==> config.mk <==
export PLATFORM = asap7
export DESIGN_NAME = link_selftest
export DESIGN_NICKNAME = d
export VERILOG_FILES = /design/src/rtl/link_selftest_pkg.sv /design/src/rtl/link_pattern_gen.sv /design/src/rtl/link_selftest.sv
export SDC_FILE = /design/constraint.sdc
export NUM_CORES = 1
export LEC_CHECK = 0
export BUFFER_PORTS_ARGS = -buffer_cell BUFx2_ASAP7_75t_R
export CORE_ASPECT_RATIO = 0.75
export CORE_MARGIN = 1
export CORE_UTILIZATION = 50
export CORNER = TC
export DETAILED_ROUTE_END_ITERATION = 10
export GPL_ROUTABILITY_DRIVEN = 0
export PLACE_DENSITY = 0.75
export SYNTH_ARGS = -nofsm -noshare
export SYNTH_HDL_FRONTEND = slang
export SYNTH_SLANG_ARGS = --single-unit
==> constraint.sdc <==
# times in ps, capacitances in fF
create_clock -name clk -period 450 [get_ports clk]
set_clock_uncertainty 15 [all_clocks]
set_input_delay 22.5 -clock clk [delete_from_list [all_inputs] [get_ports clk]]
set_output_delay 22.5 -clock clk [all_outputs]
set_load 0.5 [all_outputs]
==> src/rtl/link_selftest_pkg.sv <==
// Shared types and constants for the parallel-link self-test harness.
package link_selftest_pkg;

    localparam int unsigned CNT_W        = 16;
    localparam int unsigned PATTERN_INCR = 0;
    localparam int unsigned PATTERN_LFSR = 1;

    // Fibonacci taps for x^32 + x^22 + x^2 + x + 1 (bits 31, 21, 1, 0)
    localparam logic [31:0] LFSR_TAPS = 32'h8020_0003;

    typedef enum logic [2:0] {
        TxIdle,
        TxWaitRdy,
        TxSetup,
        TxReq,
        TxRelease,
        TxDone
    } tx_state_t;

    typedef enum logic [1:0] {
        RxIdle,
        RxWait,
        RxAck,
        RxDone
    } rx_state_t;

    function automatic logic [31:0] lfsr_next(input logic [31:0] s);
        return {s[30:0], ^(s & LFSR_TAPS)};
    endfunction

endpackage

==> src/rtl/link_pattern_gen.sv <==
// Test pattern source: incrementing counter or 32-bit LFSR, replicated to DATA_W.
module link_pattern_gen
    import link_selftest_pkg::*;
#(
    parameter int unsigned DATA_W  = 32,
    parameter int unsigned PATTERN = PATTERN_INCR
) (
    input  logic              clk,
    input  logic              rst,
    input  logic              load,
    input  logic [DATA_W-1:0] seed,
    input  logic              advance,
    output logic [DATA_W-1:0] value
);

    if (PATTERN == PATTERN_LFSR) begin : g_lfsr
        logic [31:0] lfsr_q;
        logic [31:0] seed32;

        if (DATA_W >= 32) begin : g_wide
            assign seed32 = seed[31:0];
            if (DATA_W > 32) begin : g_extra
                logic unused_seed;
                assign unused_seed = ^seed[DATA_W-1:32];
            end
        end else begin : g_narrow
            logic unused_lfsr;
            assign seed32      = 32'(seed);
            assign unused_lfsr = ^lfsr_q[31:DATA_W];
        end

        // LFSR state; an all-zero seed would lock up, so it is replaced by 1
        always_ff @(posedge clk) begin
            if (!rst) begin
                lfsr_q <= '0;
            end else if (load) begin
                lfsr_q <= (seed32 == 32'd0) ? 32'd1 : seed32;
            end else if (advance) begin
                lfsr_q <= lfsr_next(lfsr_q);
            end
        end

        for (genvar i = 0; i < DATA_W; i++) begin : g_rep
            assign value[i] = lfsr_q[i % 32];
        end
    end else begin : g_incr
        logic [DATA_W-1:0] cnt_q;

        // Incrementing pattern, wraps modulo 2^DATA_W
        always_ff @(posedge clk) begin
            if (!rst) begin
                cnt_q <= '0;
            end else if (load) begin
                cnt_q <= seed;
            end else if (advance) begin
                cnt_q <= cnt_q + DATA_W'(1);
            end
        end

        assign value = cnt_q;
    end

endmodule

==> src/rtl/link_selftest.sv <==
// Parallel-link self-test: pattern TX and checking RX over 4-phase req/ack/rdy.
// Optional watchdog enabled by defining LINK_SELFTEST_TIMEOUT_EN.
module link_selftest
    import link_selftest_pkg::*;
#(
    parameter int unsigned DATA_W         = 32,
    parameter int unsigned WORD_COUNT     = 100,
    parameter int unsigned PATTERN        = PATTERN_INCR,
    parameter logic [63:0] SEED           = 64'd1,
    parameter int unsigned TIMEOUT_CYCLES = 1024
) (
    input  logic              clk,
    input  logic              rst,
    input  logic              en,
    output logic [DATA_W-1:0] data_out,
    output logic              req_out,
    input  logic              rdy_in,
    input  logic              ack_in,
    input  logic [DATA_W-1:0] data_in,
    input  logic              req_in,
    output logic              ack_out,
    output logic              rdy_out,
    output logic [CNT_W-1:0]  tx_count,
    output logic [CNT_W-1:0]  rx_count,
    output logic [CNT_W-1:0]  err_count,
    output logic [CNT_W-1:0]  first_err_idx,
    output logic              done,
    output logic              pass,
    output logic              timeout,
    output logic              led
);

    localparam logic [CNT_W-1:0] LastCount = CNT_W'(WORD_COUNT);

    logic rdy_meta_q, rdy_sync_q, ack_meta_q, ack_sync_q, req_meta_q, req_sync_q;
    logic en_prev_q, start, wd_hit, tx_adv, rx_adv;
    tx_state_t tx_state_q, tx_state_d;
    rx_state_t rx_state_q, rx_state_d;
    logic [DATA_W-1:0] data_q, data_d, tx_pat, rx_exp;
    logic req_q, req_d, ack_q, ack_d, rdy_q, rdy_d;
    logic [CNT_W-1:0] tx_count_q, tx_count_d, rx_count_q, rx_count_d;
    logic [CNT_W-1:0] err_q, err_d, first_idx_q, first_idx_d;
    logic done_q, done_d, pass_q, pass_d, timeout_q, timeout_d, both_done;

    assign start = (tx_state_q inside {TxIdle, TxDone}) && (rx_state_q inside {RxIdle, RxDone})
                   && en && !en_prev_q;
    assign both_done = (tx_state_q == TxDone) && (rx_state_q == RxDone);

    link_pattern_gen #(.DATA_W(DATA_W), .PATTERN(PATTERN)) u_tx_gen (
        .clk(clk), .rst(rst), .load(start), .seed(SEED[DATA_W-1:0]), .advance(tx_adv),
        .value(tx_pat)
    );

    link_pattern_gen #(.DATA_W(DATA_W), .PATTERN(PATTERN)) u_rx_gen (
        .clk(clk), .rst(rst), .load(start), .seed(SEED[DATA_W-1:0]), .advance(rx_adv),
        .value(rx_exp)
    );

    // Two-flop synchronisers for the far-end handshake lines
    always_ff @(posedge clk) begin
        if (!rst) begin
            {rdy_meta_q, rdy_sync_q, ack_meta_q, ack_sync_q, req_meta_q, req_sync_q} <= '0;
        end else begin
            rdy_meta_q <= rdy_in;
            rdy_sync_q <= rdy_meta_q;
            ack_meta_q <= ack_in;
            ack_sync_q <= ack_meta_q;
            req_meta_q <= req_in;
            req_sync_q <= req_meta_q;
        end
    end

`ifdef LINK_SELFTEST_TIMEOUT_EN
    logic [31:0] tx_wd_q, rx_wd_q;
    logic tx_waiting, rx_waiting;
    assign tx_waiting = tx_state_q inside {TxWaitRdy, TxReq, TxRelease};
    assign rx_waiting = rx_state_q inside {RxWait, RxAck};
    assign wd_hit = (tx_waiting && (tx_wd_q == TIMEOUT_CYCLES - 1))
                    || (rx_waiting && (rx_wd_q == TIMEOUT_CYCLES - 1));

    // Per-FSM watchdogs, restarted on every state change
    always_ff @(posedge clk) begin
        if (!rst) begin
            tx_wd_q <= '0;
            rx_wd_q <= '0;
        end else begin
            tx_wd_q <= (tx_state_d != tx_state_q || !tx_waiting) ? '0 : tx_wd_q + 32'd1;
            rx_wd_q <= (rx_state_d != rx_state_q || !rx_waiting) ? '0 : rx_wd_q + 32'd1;
        end
    end
`else
    logic [31:0] unused_timeout;
    assign unused_timeout = TIMEOUT_CYCLES;
    assign wd_hit         = 1'b0;
`endif

    // State and datapath registers
    always_ff @(posedge clk) begin
        if (!rst) begin
            en_prev_q   <= 1'b0;
            tx_state_q  <= TxIdle;
            rx_state_q  <= RxIdle;
            data_q      <= '0;
            req_q       <= 1'b0;
            ack_q       <= 1'b0;
            rdy_q       <= 1'b0;
            tx_count_q  <= '0;
            rx_count_q  <= '0;
            err_q       <= '0;
            first_idx_q <= '0;
            done_q      <= 1'b0;
            pass_q      <= 1'b0;
            timeout_q   <= 1'b0;
        end else begin
            en_prev_q   <= en;
            tx_state_q  <= tx_state_d;
            rx_state_q  <= rx_state_d;
            data_q      <= data_d;
            req_q       <= req_d;
            ack_q       <= ack_d;
            rdy_q       <= rdy_d;
            tx_count_q  <= tx_count_d;
            rx_count_q  <= rx_count_d;
            err_q       <= err_d;
            first_idx_q <= first_idx_d;
            done_q      <= done_d;
            pass_q      <= pass_d;
            timeout_q   <= timeout_d;
        end
    end

    // TX handshake: present data, raise req, wait ack, drop req, wait ack release
    always_comb begin
        tx_state_d = tx_state_q;
        data_d     = data_q;
        req_d      = req_q;
        tx_count_d = tx_count_q;
        tx_adv     = 1'b0;
        if (start) begin
            tx_state_d = TxWaitRdy;
            req_d      = 1'b0;
            tx_count_d = '0;
        end else begin
            unique case (tx_state_q)
                TxWaitRdy: if (rdy_sync_q) begin
                    data_d     = tx_pat;
                    tx_state_d = TxSetup;
                end
                TxSetup: begin
                    req_d      = 1'b1;
                    tx_state_d = TxReq;
                end
                TxReq: if (ack_sync_q) begin
                    req_d      = 1'b0;
                    tx_count_d = tx_count_q + 1'b1;
                    tx_adv     = 1'b1;
                    tx_state_d = TxRelease;
                end
                TxRelease: if (!ack_sync_q) begin
                    tx_state_d = (tx_count_q == LastCount) ? TxDone : TxWaitRdy;
                end
                default: ;
            endcase
        end
        if (wd_hit) begin
            tx_state_d = TxDone;
            req_d      = 1'b0;
        end
    end

    // RX handshake and on-the-fly compare against the expected pattern
    always_comb begin
        rx_state_d  = rx_state_q;
        ack_d       = ack_q;
        rdy_d       = rdy_q;
        rx_count_d  = rx_count_q;
        err_d       = err_q;
        first_idx_d = first_idx_q;
        rx_adv      = 1'b0;
        if (start) begin
            rx_state_d  = RxWait;
            rdy_d       = 1'b1;
            ack_d       = 1'b0;
            rx_count_d  = '0;
            err_d       = '0;
            first_idx_d = '0;
        end else begin
            unique case (rx_state_q)
                RxWait: if (req_sync_q) begin
                    ack_d      = 1'b1;
                    rdy_d      = 1'b0;
                    rx_state_d = RxAck;
                    if (data_in != rx_exp) begin
                        if (err_q != '1) err_d = err_q + 1'b1;
                        if (err_q == '0) first_idx_d = rx_count_q;
                    end
                end
                RxAck: if (!req_sync_q) begin
                    ack_d      = 1'b0;
                    rx_count_d = rx_count_q + 1'b1;
                    rx_adv     = 1'b1;
                    if (rx_count_d == LastCount) begin
                        rx_state_d = RxDone;
                    end else begin
                        rx_state_d = RxWait;
                        rdy_d      = 1'b1;
                    end
                end
                default: ;
            endcase
        end
        if (wd_hit) begin
            rx_state_d = RxDone;
            ack_d      = 1'b0;
            rdy_d      = 1'b0;
        end
    end

    // Run status, registered one cycle after both FSMs finish
    always_comb begin
        done_d    = !start && both_done;
        pass_d    = done_d && (err_q == '0) && !timeout_q;
        timeout_d = !start && (timeout_q || wd_hit);
    end

    assign data_out      = data_q;
    assign req_out       = req_q;
    assign ack_out       = ack_q;
    assign rdy_out       = rdy_q;
    assign tx_count      = tx_count_q;
    assign rx_count      = rx_count_q;
    assign err_count     = err_q;
    assign first_err_idx = first_idx_q;
    assign done          = done_q;
    assign pass          = pass_q;
    assign timeout       = timeout_q;
    assign led           = pass_q;

endmodule

==> summary by stage, run 1 <==
Routing
The detailed router finished its first iteration with 168 violations. The routed design has 2300 µm of wire. The number of nets with antenna violations after detailed routing is 0. The residual DRC count is 0.

The length of routed M3 wiring is 987 µm. The via density per instance is 7.10. The M4 wire length is 209 µm.

Across all layers, the routed design uses 8580 vias. The routed wire length per instance is 1.90 µm. The iteration count of the initial detailed-routing pass is 4. The length of routed wiring on M2 is 1030 µm.

Clock tree
Clock tree synthesis found a total of 178 sinks. The CTS tree is done. The number of hold buffers added after CTS was 18.

The cell at the root of the clock tree is BUFx4. The later pin in the worst-skew pair is clocked with a latency of 87 ps. Buffers added to address setup during post-CTS repair amount to 0.

The clock edge transition at the registers on the reported setup and hold paths is 20 ps. CTS built an H-tree with a depth of 4. The clock passes through at most 2 buffers. The CTS buffer count is 17. The post-cts repair resize count is 0.

Logic synthesis
The cell area that synthesis handed to floorplanning was 124 µm². The gate count after technology mapping is 959. For this run, the number of Yosys warnings is 1.

The fraction of the yosys area taken by sequential cells is 41.7%. The count of state elements after synthesis is 178. The mean cell area of the mapped netlist is 0.130 µm². For this run, the leading register cell type out of synthesis is DFFHQNx1.

The proportion of synthesized flip-flops having asynchronous set or reset is 0%. After synthesis, the netlist uses 32 different library cells. The total nets after synthesis is 997.

STA
The total count of max-transition violations in the final report is 0. The worst path uses 93.2% of the clock period. The shortest clock period the worst path allows after layout is 419 ps.

The accumulated negative setup slack is 0 ps. Setup repair after global routing left no endpoint under its margin. The final number of hold-violating endpoints is 0. The achievable frequency is 2.38 GHz.

The total setup violations reported at the end of the flow is 0. At the pin with the least slew margin, the transition time is 167 ps. The max-slew headroom at the worst pin is 47.7%.

Critical path
The worst reg-to-reg setup slack is 31 ps. Together, buffers and inverters on the worst path number 1. The largest incremental delay on the critical path is 74 ps. The nature of the critical path startpoint is a flip-flop. Data on the critical path arrives at its endpoint at 475 ps. Walking the worst path, the cells encountered are XNOR2x2, OR4x1, OR5x1, OR4x1, BUFx6f, NAND3x1, AND3x1. The critical register-to-register path endpoint is err_count[13]. STA classifies the critical path endpoint as a flip-flop. The start-to-end type of the worst setup path is reg2reg.

Counting stages on the worst path, the most repeated cell is OR4x1. The path depth of the worst reg2reg path is 7. The peak fanout along the critical path is 43. The startpoint of the most critical register-to-register path is u_rx_gen.value[10]. For the worst setup path, the data required time is 506 ps. The slowest stage of the critical path belongs to the cell DFFHQNx1.

The family with the most delay on the worst path is simple AND/OR/NAND/NOR gates.

Pwr
For this design the static power due to leakage is 141 nW. The share of total power dissipated in sequential elements is 49.4%. Per report_power, the clock group accounts for 44.8% of the total. The internal power summed over all cells is 0.000707 W. For this design the ratio of total power to cell area is 6720 mW/mm². The design draws 0.000963 W.

Of the total power, the share spent switching nets is 26.6%. IR analysis of the VDD net gives a maximum drop of 0.00263 V. In this run the power spent charging and discharging nets is 0.000256 W.

The share of total power in combinational logic is 5.7%.

Finish
The area added between synthesis and finish is 15.4%. The final net count is 1134. The number of fill cells in the layout is 1258. Cells with a size suffix above 1 make up 37.3% of the layout. The repair_antennas step left the layout with diodes totalling 0.

The library cell used most frequently in the layout, excluding fill and tap cells, is DFFHQNx1. In the layout the commonest cells are DFFHQNx1 (178), BUFx2 (158), INVx1 (144), AND2x2 (76), NAND2x1 (66).

Job
The tool flagged a number of max-cap violations equal to 0.

Floorplanning
The floorplan step set the die height to 15.7 µm. 141 I/O pins were placed. The number of core rows is 50.

The die covers 316 µm². The area of the core is 245 µm². The width of the die is 20.2 µm. The initial utilization of the core area, before any placement, comes to 50.8%.

GRT
The all-layer global routing usage is 8.76%. After global routing the overflow that remains totals 0. The maximum number of pins on one net before global-route repair is 88. The via count of the first global-routing pass is 7765. The global-route wire length before repair is 3680 µm.

Placed design
Detailed placement finished with a half-perimeter wire length of 1660 µm. The port buffer count is 140.

Run status
The flow ran to the end, and the final reports show no timing, DRC or antenna violations.

Worst hold path
The worst hold path terminates at rdy_sync_q. The launch instance of the worst min-delay path is rst. The number of cells on the worst hold path is 5. The type of the worst min-delay path is in2reg.
## layout make-up
class	instances	area (µm²)	share of cell area [%]
clock buffer	18	3.81	2.65
clock inverter	14	3.91	2.72
inverter	144	6.30	4.39
multi-input combinational	586	62.0	43.2
sequential	178	51.9	36.2
tap	100	2.92	2.03
timing repair buffer	169	12.7	8.82
## power groups by stage
stage          combinational, W  sequential [W]  clock (W)
4_1_cts               0.0000558        0.000477   0.000436
3_3_place_gp          0.0000530        0.000495          0
2_1_floorplan         0.0000407        0.000495          0
6_report              0.0000554        0.000476   0.000432
5_1_grt               0.0000586        0.000476   0.000449
3_5_place_dp          0.0000530        0.000495          0
## worst max path at each step
stage,from,to,slack (ps),cells past startpoint
5_1_grt,u_rx_gen.value[10],err_count[11],27,7
6_report,u_rx_gen.value[10],err_count[13],31,7
4_1_cts,u_rx_gen.value[10],err_count[7],49,7
3_3_place_gp,u_rx_gen.value[10],err_count[7],54,7
3_5_place_dp,u_rx_gen.value[10],err_count[7],49,7
2_1_floorplan,u_rx_gen.value[0],u_rx_gen.value[28],77,8
## worst register-to-register path: stages, from the launching register on
cell and delay [ps]:
DFFHQNx1 74, XNOR2x2 44, OR4x1 39, OR5x1 47, OR4x1 51, BUFx6f 31, NAND3x1 73, AND3x1 30
## per-stage QoR
step	util [%]	instance area, µm²	hold slack, ps	worst slack [ps]	std cells
6_report	58.6	143	2.35	30.7	1209
5_1_grt	58.6	143	0.825	27.4	1209
4_1_cts	58.6	143	2.11	49.3	1209
3_5_place_dp	54.9	134	31.0	48.5	1159
3_3_place_gp	54.9	134	30.8	53.7	1159
2_1_floorplan	-	124	13.5	77.4	959
## flip-flops by register name, indices dropped and copies added (netlist names)
signal / count
data_out: 32
u_rx_gen.value: 32
u_tx_gen.value: 32
err_count: 16
first_err_idx: 16
rx_count: 16
tx_count: 16
tx_state_q: 3
rx_state_q: 2
ack_meta_q: 1
ack_out: 1
ack_sync_q: 1
done: 1
en_prev_q: 1
led: 1
rdy_meta_q: 1
rdy_out: 1
rdy_sync_q: 1
req_meta_q: 1
req_out: 1
req_sync_q: 1
timeout: 1
## kinds of logic (layout without fill, tap and decap cells)
kind of cell           after synthesis  count (layout)  synth area share (%)
AO/OA/AOI/OAI                      113             113                  9.96
AND/OR/NAND/NOR                    396             396                  29.9
XOR/XNOR                            77              77                  9.96
flip-flops                         178             178                  41.7
buffers and inverters              195             345                  8.42
## routing by layer
| layer | up-vias | part of all wire, % | GRT usage [%] |
|---|---|---|---|
| M7 | - | 0 | 0 |
| M6 | 0 | 0 | 0 |
| M5 | 2 | 2.8 | 2.11 |
| M4 | 85 | 9.1 | 2.96 |
| M3 | 406 | 43 | 15.1 |
| M2 | 4595 | 45 | 22.9 |
| M1 | 3492 | - | - |
## synth_stat cells (all sizes together) (3+ instances only)
library cell	instances	area share (%)
OR2	17	1.2
BUF	51	3.4
XNOR2	59	7.6
AND3	61	4.3
AND4	32	2.6
AND2	77	5.5
NOR2	15	1.1
OR3	45	3.2
INV	144	5.1
NAND2	67	4.8
DFFHQN	178	42
AOI21	8	0.75
OR4	41	3.4
AND5	7	0.66
OA211	39	3.7
NAND3	4	0.52
OAI21	22	2.1
AO21	35	2.5
OR5	30	2.8
OA21	3	0.25
XOR2	18	2.3
Note: power is estimated with default switching activity, not from simulation.
==> run 2, diff against run 1 <==
--- a/config.mk
+++ b/config.mk
@@ -5,14 +5,16 @@
 export SDC_FILE = /design/constraint.sdc
 export NUM_CORES = 1
 export LEC_CHECK = 0
-export BUFFER_PORTS_ARGS = -buffer_cell BUFx2_ASAP7_75t_R
+export CELL_PAD_IN_SITES_DETAIL_PLACEMENT = 0
+export CELL_PAD_IN_SITES_GLOBAL_PLACEMENT = 2
 export CORE_ASPECT_RATIO = 0.75
 export CORE_MARGIN = 1
-export CORE_UTILIZATION = 50
+export CORE_UTILIZATION = 41
 export CORNER = TC
 export DETAILED_ROUTE_END_ITERATION = 10
+export DONT_BUFFER_PORTS = 1
 export GPL_ROUTABILITY_DRIVEN = 0
-export PLACE_DENSITY = 0.75
+export PLACE_DENSITY = 0.83
 export SYNTH_ARGS = -nofsm -noshare
 export SYNTH_HDL_FRONTEND = slang
 export SYNTH_SLANG_ARGS = --single-unit
==> run 2 against run 1 <==
Critical path depth unchanged. Core utilization down 14 points. Sequential cell count unchanged. Sequential power about the same. Design area down 6.9%.
==> summary by stage, run 2 (synthesis results as in run 1) <==
GRT
The sum of overflow across all layers after global routing is 0 (unchanged). The global-route wire length before repair came to 3760 µm (was 3680 µm). The via count of the first global-routing pass is 7190 (was 7765). The maximum number of pins on one net before global-route repair is 85 (was 88). The all-layer global routing usage was 7.84% (was 8.76%).

Critical path
The beginning of the critical path is u_rx_gen.value[10] (unchanged). The arrival time at the worst endpoint is 475 ps (about the same). The nature of the critical path startpoint is a flip-flop (unchanged). The start-to-end type of the worst setup path is reg2reg (unchanged). The peak fanout along the critical path is 43 (unchanged).

The data required time at the worst endpoint is 507 ps (was 506 ps). The capturing element type of the critical path is a flip-flop (unchanged). The startpoint of the most critical register-to-register path is u_rx_gen.value[10] (unchanged).

Finish
The sequential standard cell area is 51.9 µm² (unchanged). The count of antenna diodes in the layout is 0 (unchanged). The final net count is 1001 (was 1134).

The area added between synthesis and finish is 7.46% (was 15.4%). Leading cell types in the layout, fill and taps excluded: DFFHQNx1 (178), INVx1 (144), AND2x2 (76), NAND2x1 (66), AND3x1 (60) (was DFFHQNx1 (178), BUFx2 (158), INVx1 (144), AND2x2 (76), NAND2x1 (66)). The most frequent standard cell in the layout excluding fill and tap cells was DFFHQNx1 (unchanged). The cell area after layout came to 134 µm² (was 143 µm²). The fraction of final layout cells sized beyond drive strength 1 is 28.8% (was 37.3%). The area of the multi-input gates is 62.0 µm² (unchanged). The number of fill cells in the layout came to 1475 (was 1258).

STA
The shortest clock period the worst path allows after layout is 419 ps (about the same). The total setup violations reported at the end of the flow is 0 (unchanged). The total count of max-transition violations in the final report is 0 (unchanged). The max-slew headroom at the worst pin is 47.2% (was 47.7%). The final number of hold-violating endpoints is 0 (unchanged). The actual transition at the worst max-transition pin is 169 ps (was 167 ps). Setup repair after global routing missed its margin: no (unchanged).

The portion of the clock cycle consumed by the worst path in the final layout came to 93.1% (was 93.2%). The achievable frequency is 2.39 GHz (was 2.38 GHz). The accumulated negative setup slack was 0 ps (unchanged).

Pwr
The highest ir drop seen on vdd is 0.00290 V (was 0.00263 V). The power density over the cells is 7390 mW/mm² (was 6720 mW/mm²). The overall power after layout is 0.000987 W (was 0.000963 W). The static leakage is 127 nW (was 141 nW).

Clock tree
The worst-skew pair later-pin latency came to 87 ps (about the same). The hold-fix buffer count after cts came to 24 (was 18). The CTS buffer count is 17 (unchanged).

The buffer count from post-CTS setup fixing came to 0 (unchanged). The clock edge transition at the registers on the reported setup and hold paths is 18 ps (was 20 ps). The maximum number of buffers from clock root to sink is 2 (unchanged).

The cell at the root of the clock tree is BUFx4 (unchanged). The post-cts repair resize count came to 0 (unchanged). The total clock sinks is 178 (unchanged). The count of H-tree levels built during CTS is 4 (unchanged).

The CTS tree is done (unchanged).

Routing
The routed wire length per instance came to 2.25 µm (was 1.90 µm). The via count came to 8015 (was 8580). The number of nets with antenna violations after detailed routing was 0 (unchanged).

The number of violations reported at the end of detailed-routing iteration 0 is 185 (was 168). The total detailed-routing wirelength is 2440 µm (was 2300 µm). The residual DRC count is 0 (unchanged). The via density per instance came to 7.38 (was 7.10). The iteration count of the initial detailed-routing pass is 4 (unchanged).

Placed design
The placed wire-length estimate came to 1760 µm (was 1660 µm). The cell area after placement is 125 µm² (was 134 µm²). The port buffer count is 0 (was 140).

Job
The max-capacitance violation count is 0 (unchanged).

Worst hold path
The launch instance of the worst min-delay path is rdy_in (was rst). The type of the worst min-delay path is in2reg (unchanged).

Floorplanning
The number of core rows is 55 (was 50). The die height is 17.1 µm (was 15.7 µm). The count of boundary I/O pins is 141 (unchanged). The area of the core was 298 µm² (was 245 µm²). The die area is 378 µm² (was 316 µm²). The width of the die is 22.1 µm (was 20.2 µm). The effective utilization at floorplan is 41.8% (was 50.8%).

Run status
Outcome: finished clean (unchanged).
[run 2: changes by cell type in the layout (fill, tap and decap cells not counted), sizes merged]
cell     change
CKINVDC      -6
INV          +2
BUF        -129
[run 2: worst max-delay path: stages (launching register included)]
cell      delay, ps
DFFHQNx1         74
XNOR2x2          44
OR4x1            40
OR5x1            47
OR4x1            51
BUFx6f           31
NAND3x1          43
AND3x1           30
[run 2: report_power, final]
group / total [W] / internal (W) / switching, W
Clock: 0.000462 / 0.000263 / 0.000199
Combinational: 0.0000468 / 0.0000214 / 0.0000253
Sequential: 0.000478 / 0.000474 / 0.00000407
[run 2: per-stage QoR]
stage	utilization [%]	worst slack [ps]	hold slack, ps	instances
final	44.9	31.1	8.21	1086
after CTS	44.9	45.6	4.06	1086
after floorplan	-	77.4	13.5	959
after detailed placement	41.9	45.5	13.8	1030
after global placement	41.9	48.0	13.8	1030
after global routing	44.9	23.2	2.58	1086
[run 2: cell type report]
class / count / share of cell area [%]
multi-input cells: 586 / 46.4
flip-flops and latches: 178 / 38.8
inverters: 144 / 4.71
clock buffers: 22 / 3.92
well taps: 110 / 2.40
repair buffers: 36 / 2.27
clock inverters: 10 / 1.47
[run 2: final timing paths]
path             endpoint  slack (ps)  cells past startpoint
max          err_count[7]          31                      7
max reg2reg  err_count[7]          31                      7
min reg2reg    req_sync_q          35                      1
min            rdy_meta_q           8                      6
[run 2: metal layers]
| layer | wire length, µm | track usage [%] | vias to the layer above | part of all wire (%) |
|---|---|---|---|---|
| M7 | 0 | 0 | - | 0 |
| M3 | 1020 | 13.3 | 370 | 42 |
| M1 | - | - | 3226 | - |
| M6 | 0 | 0 | 0 | 0 |
| M2 | 1100 | 19.5 | 4313 | 45 |
| M4 | 246 | 4.25 | 106 | 10 |
| M5 | 78 | 1.59 | 0 | 3.2 |
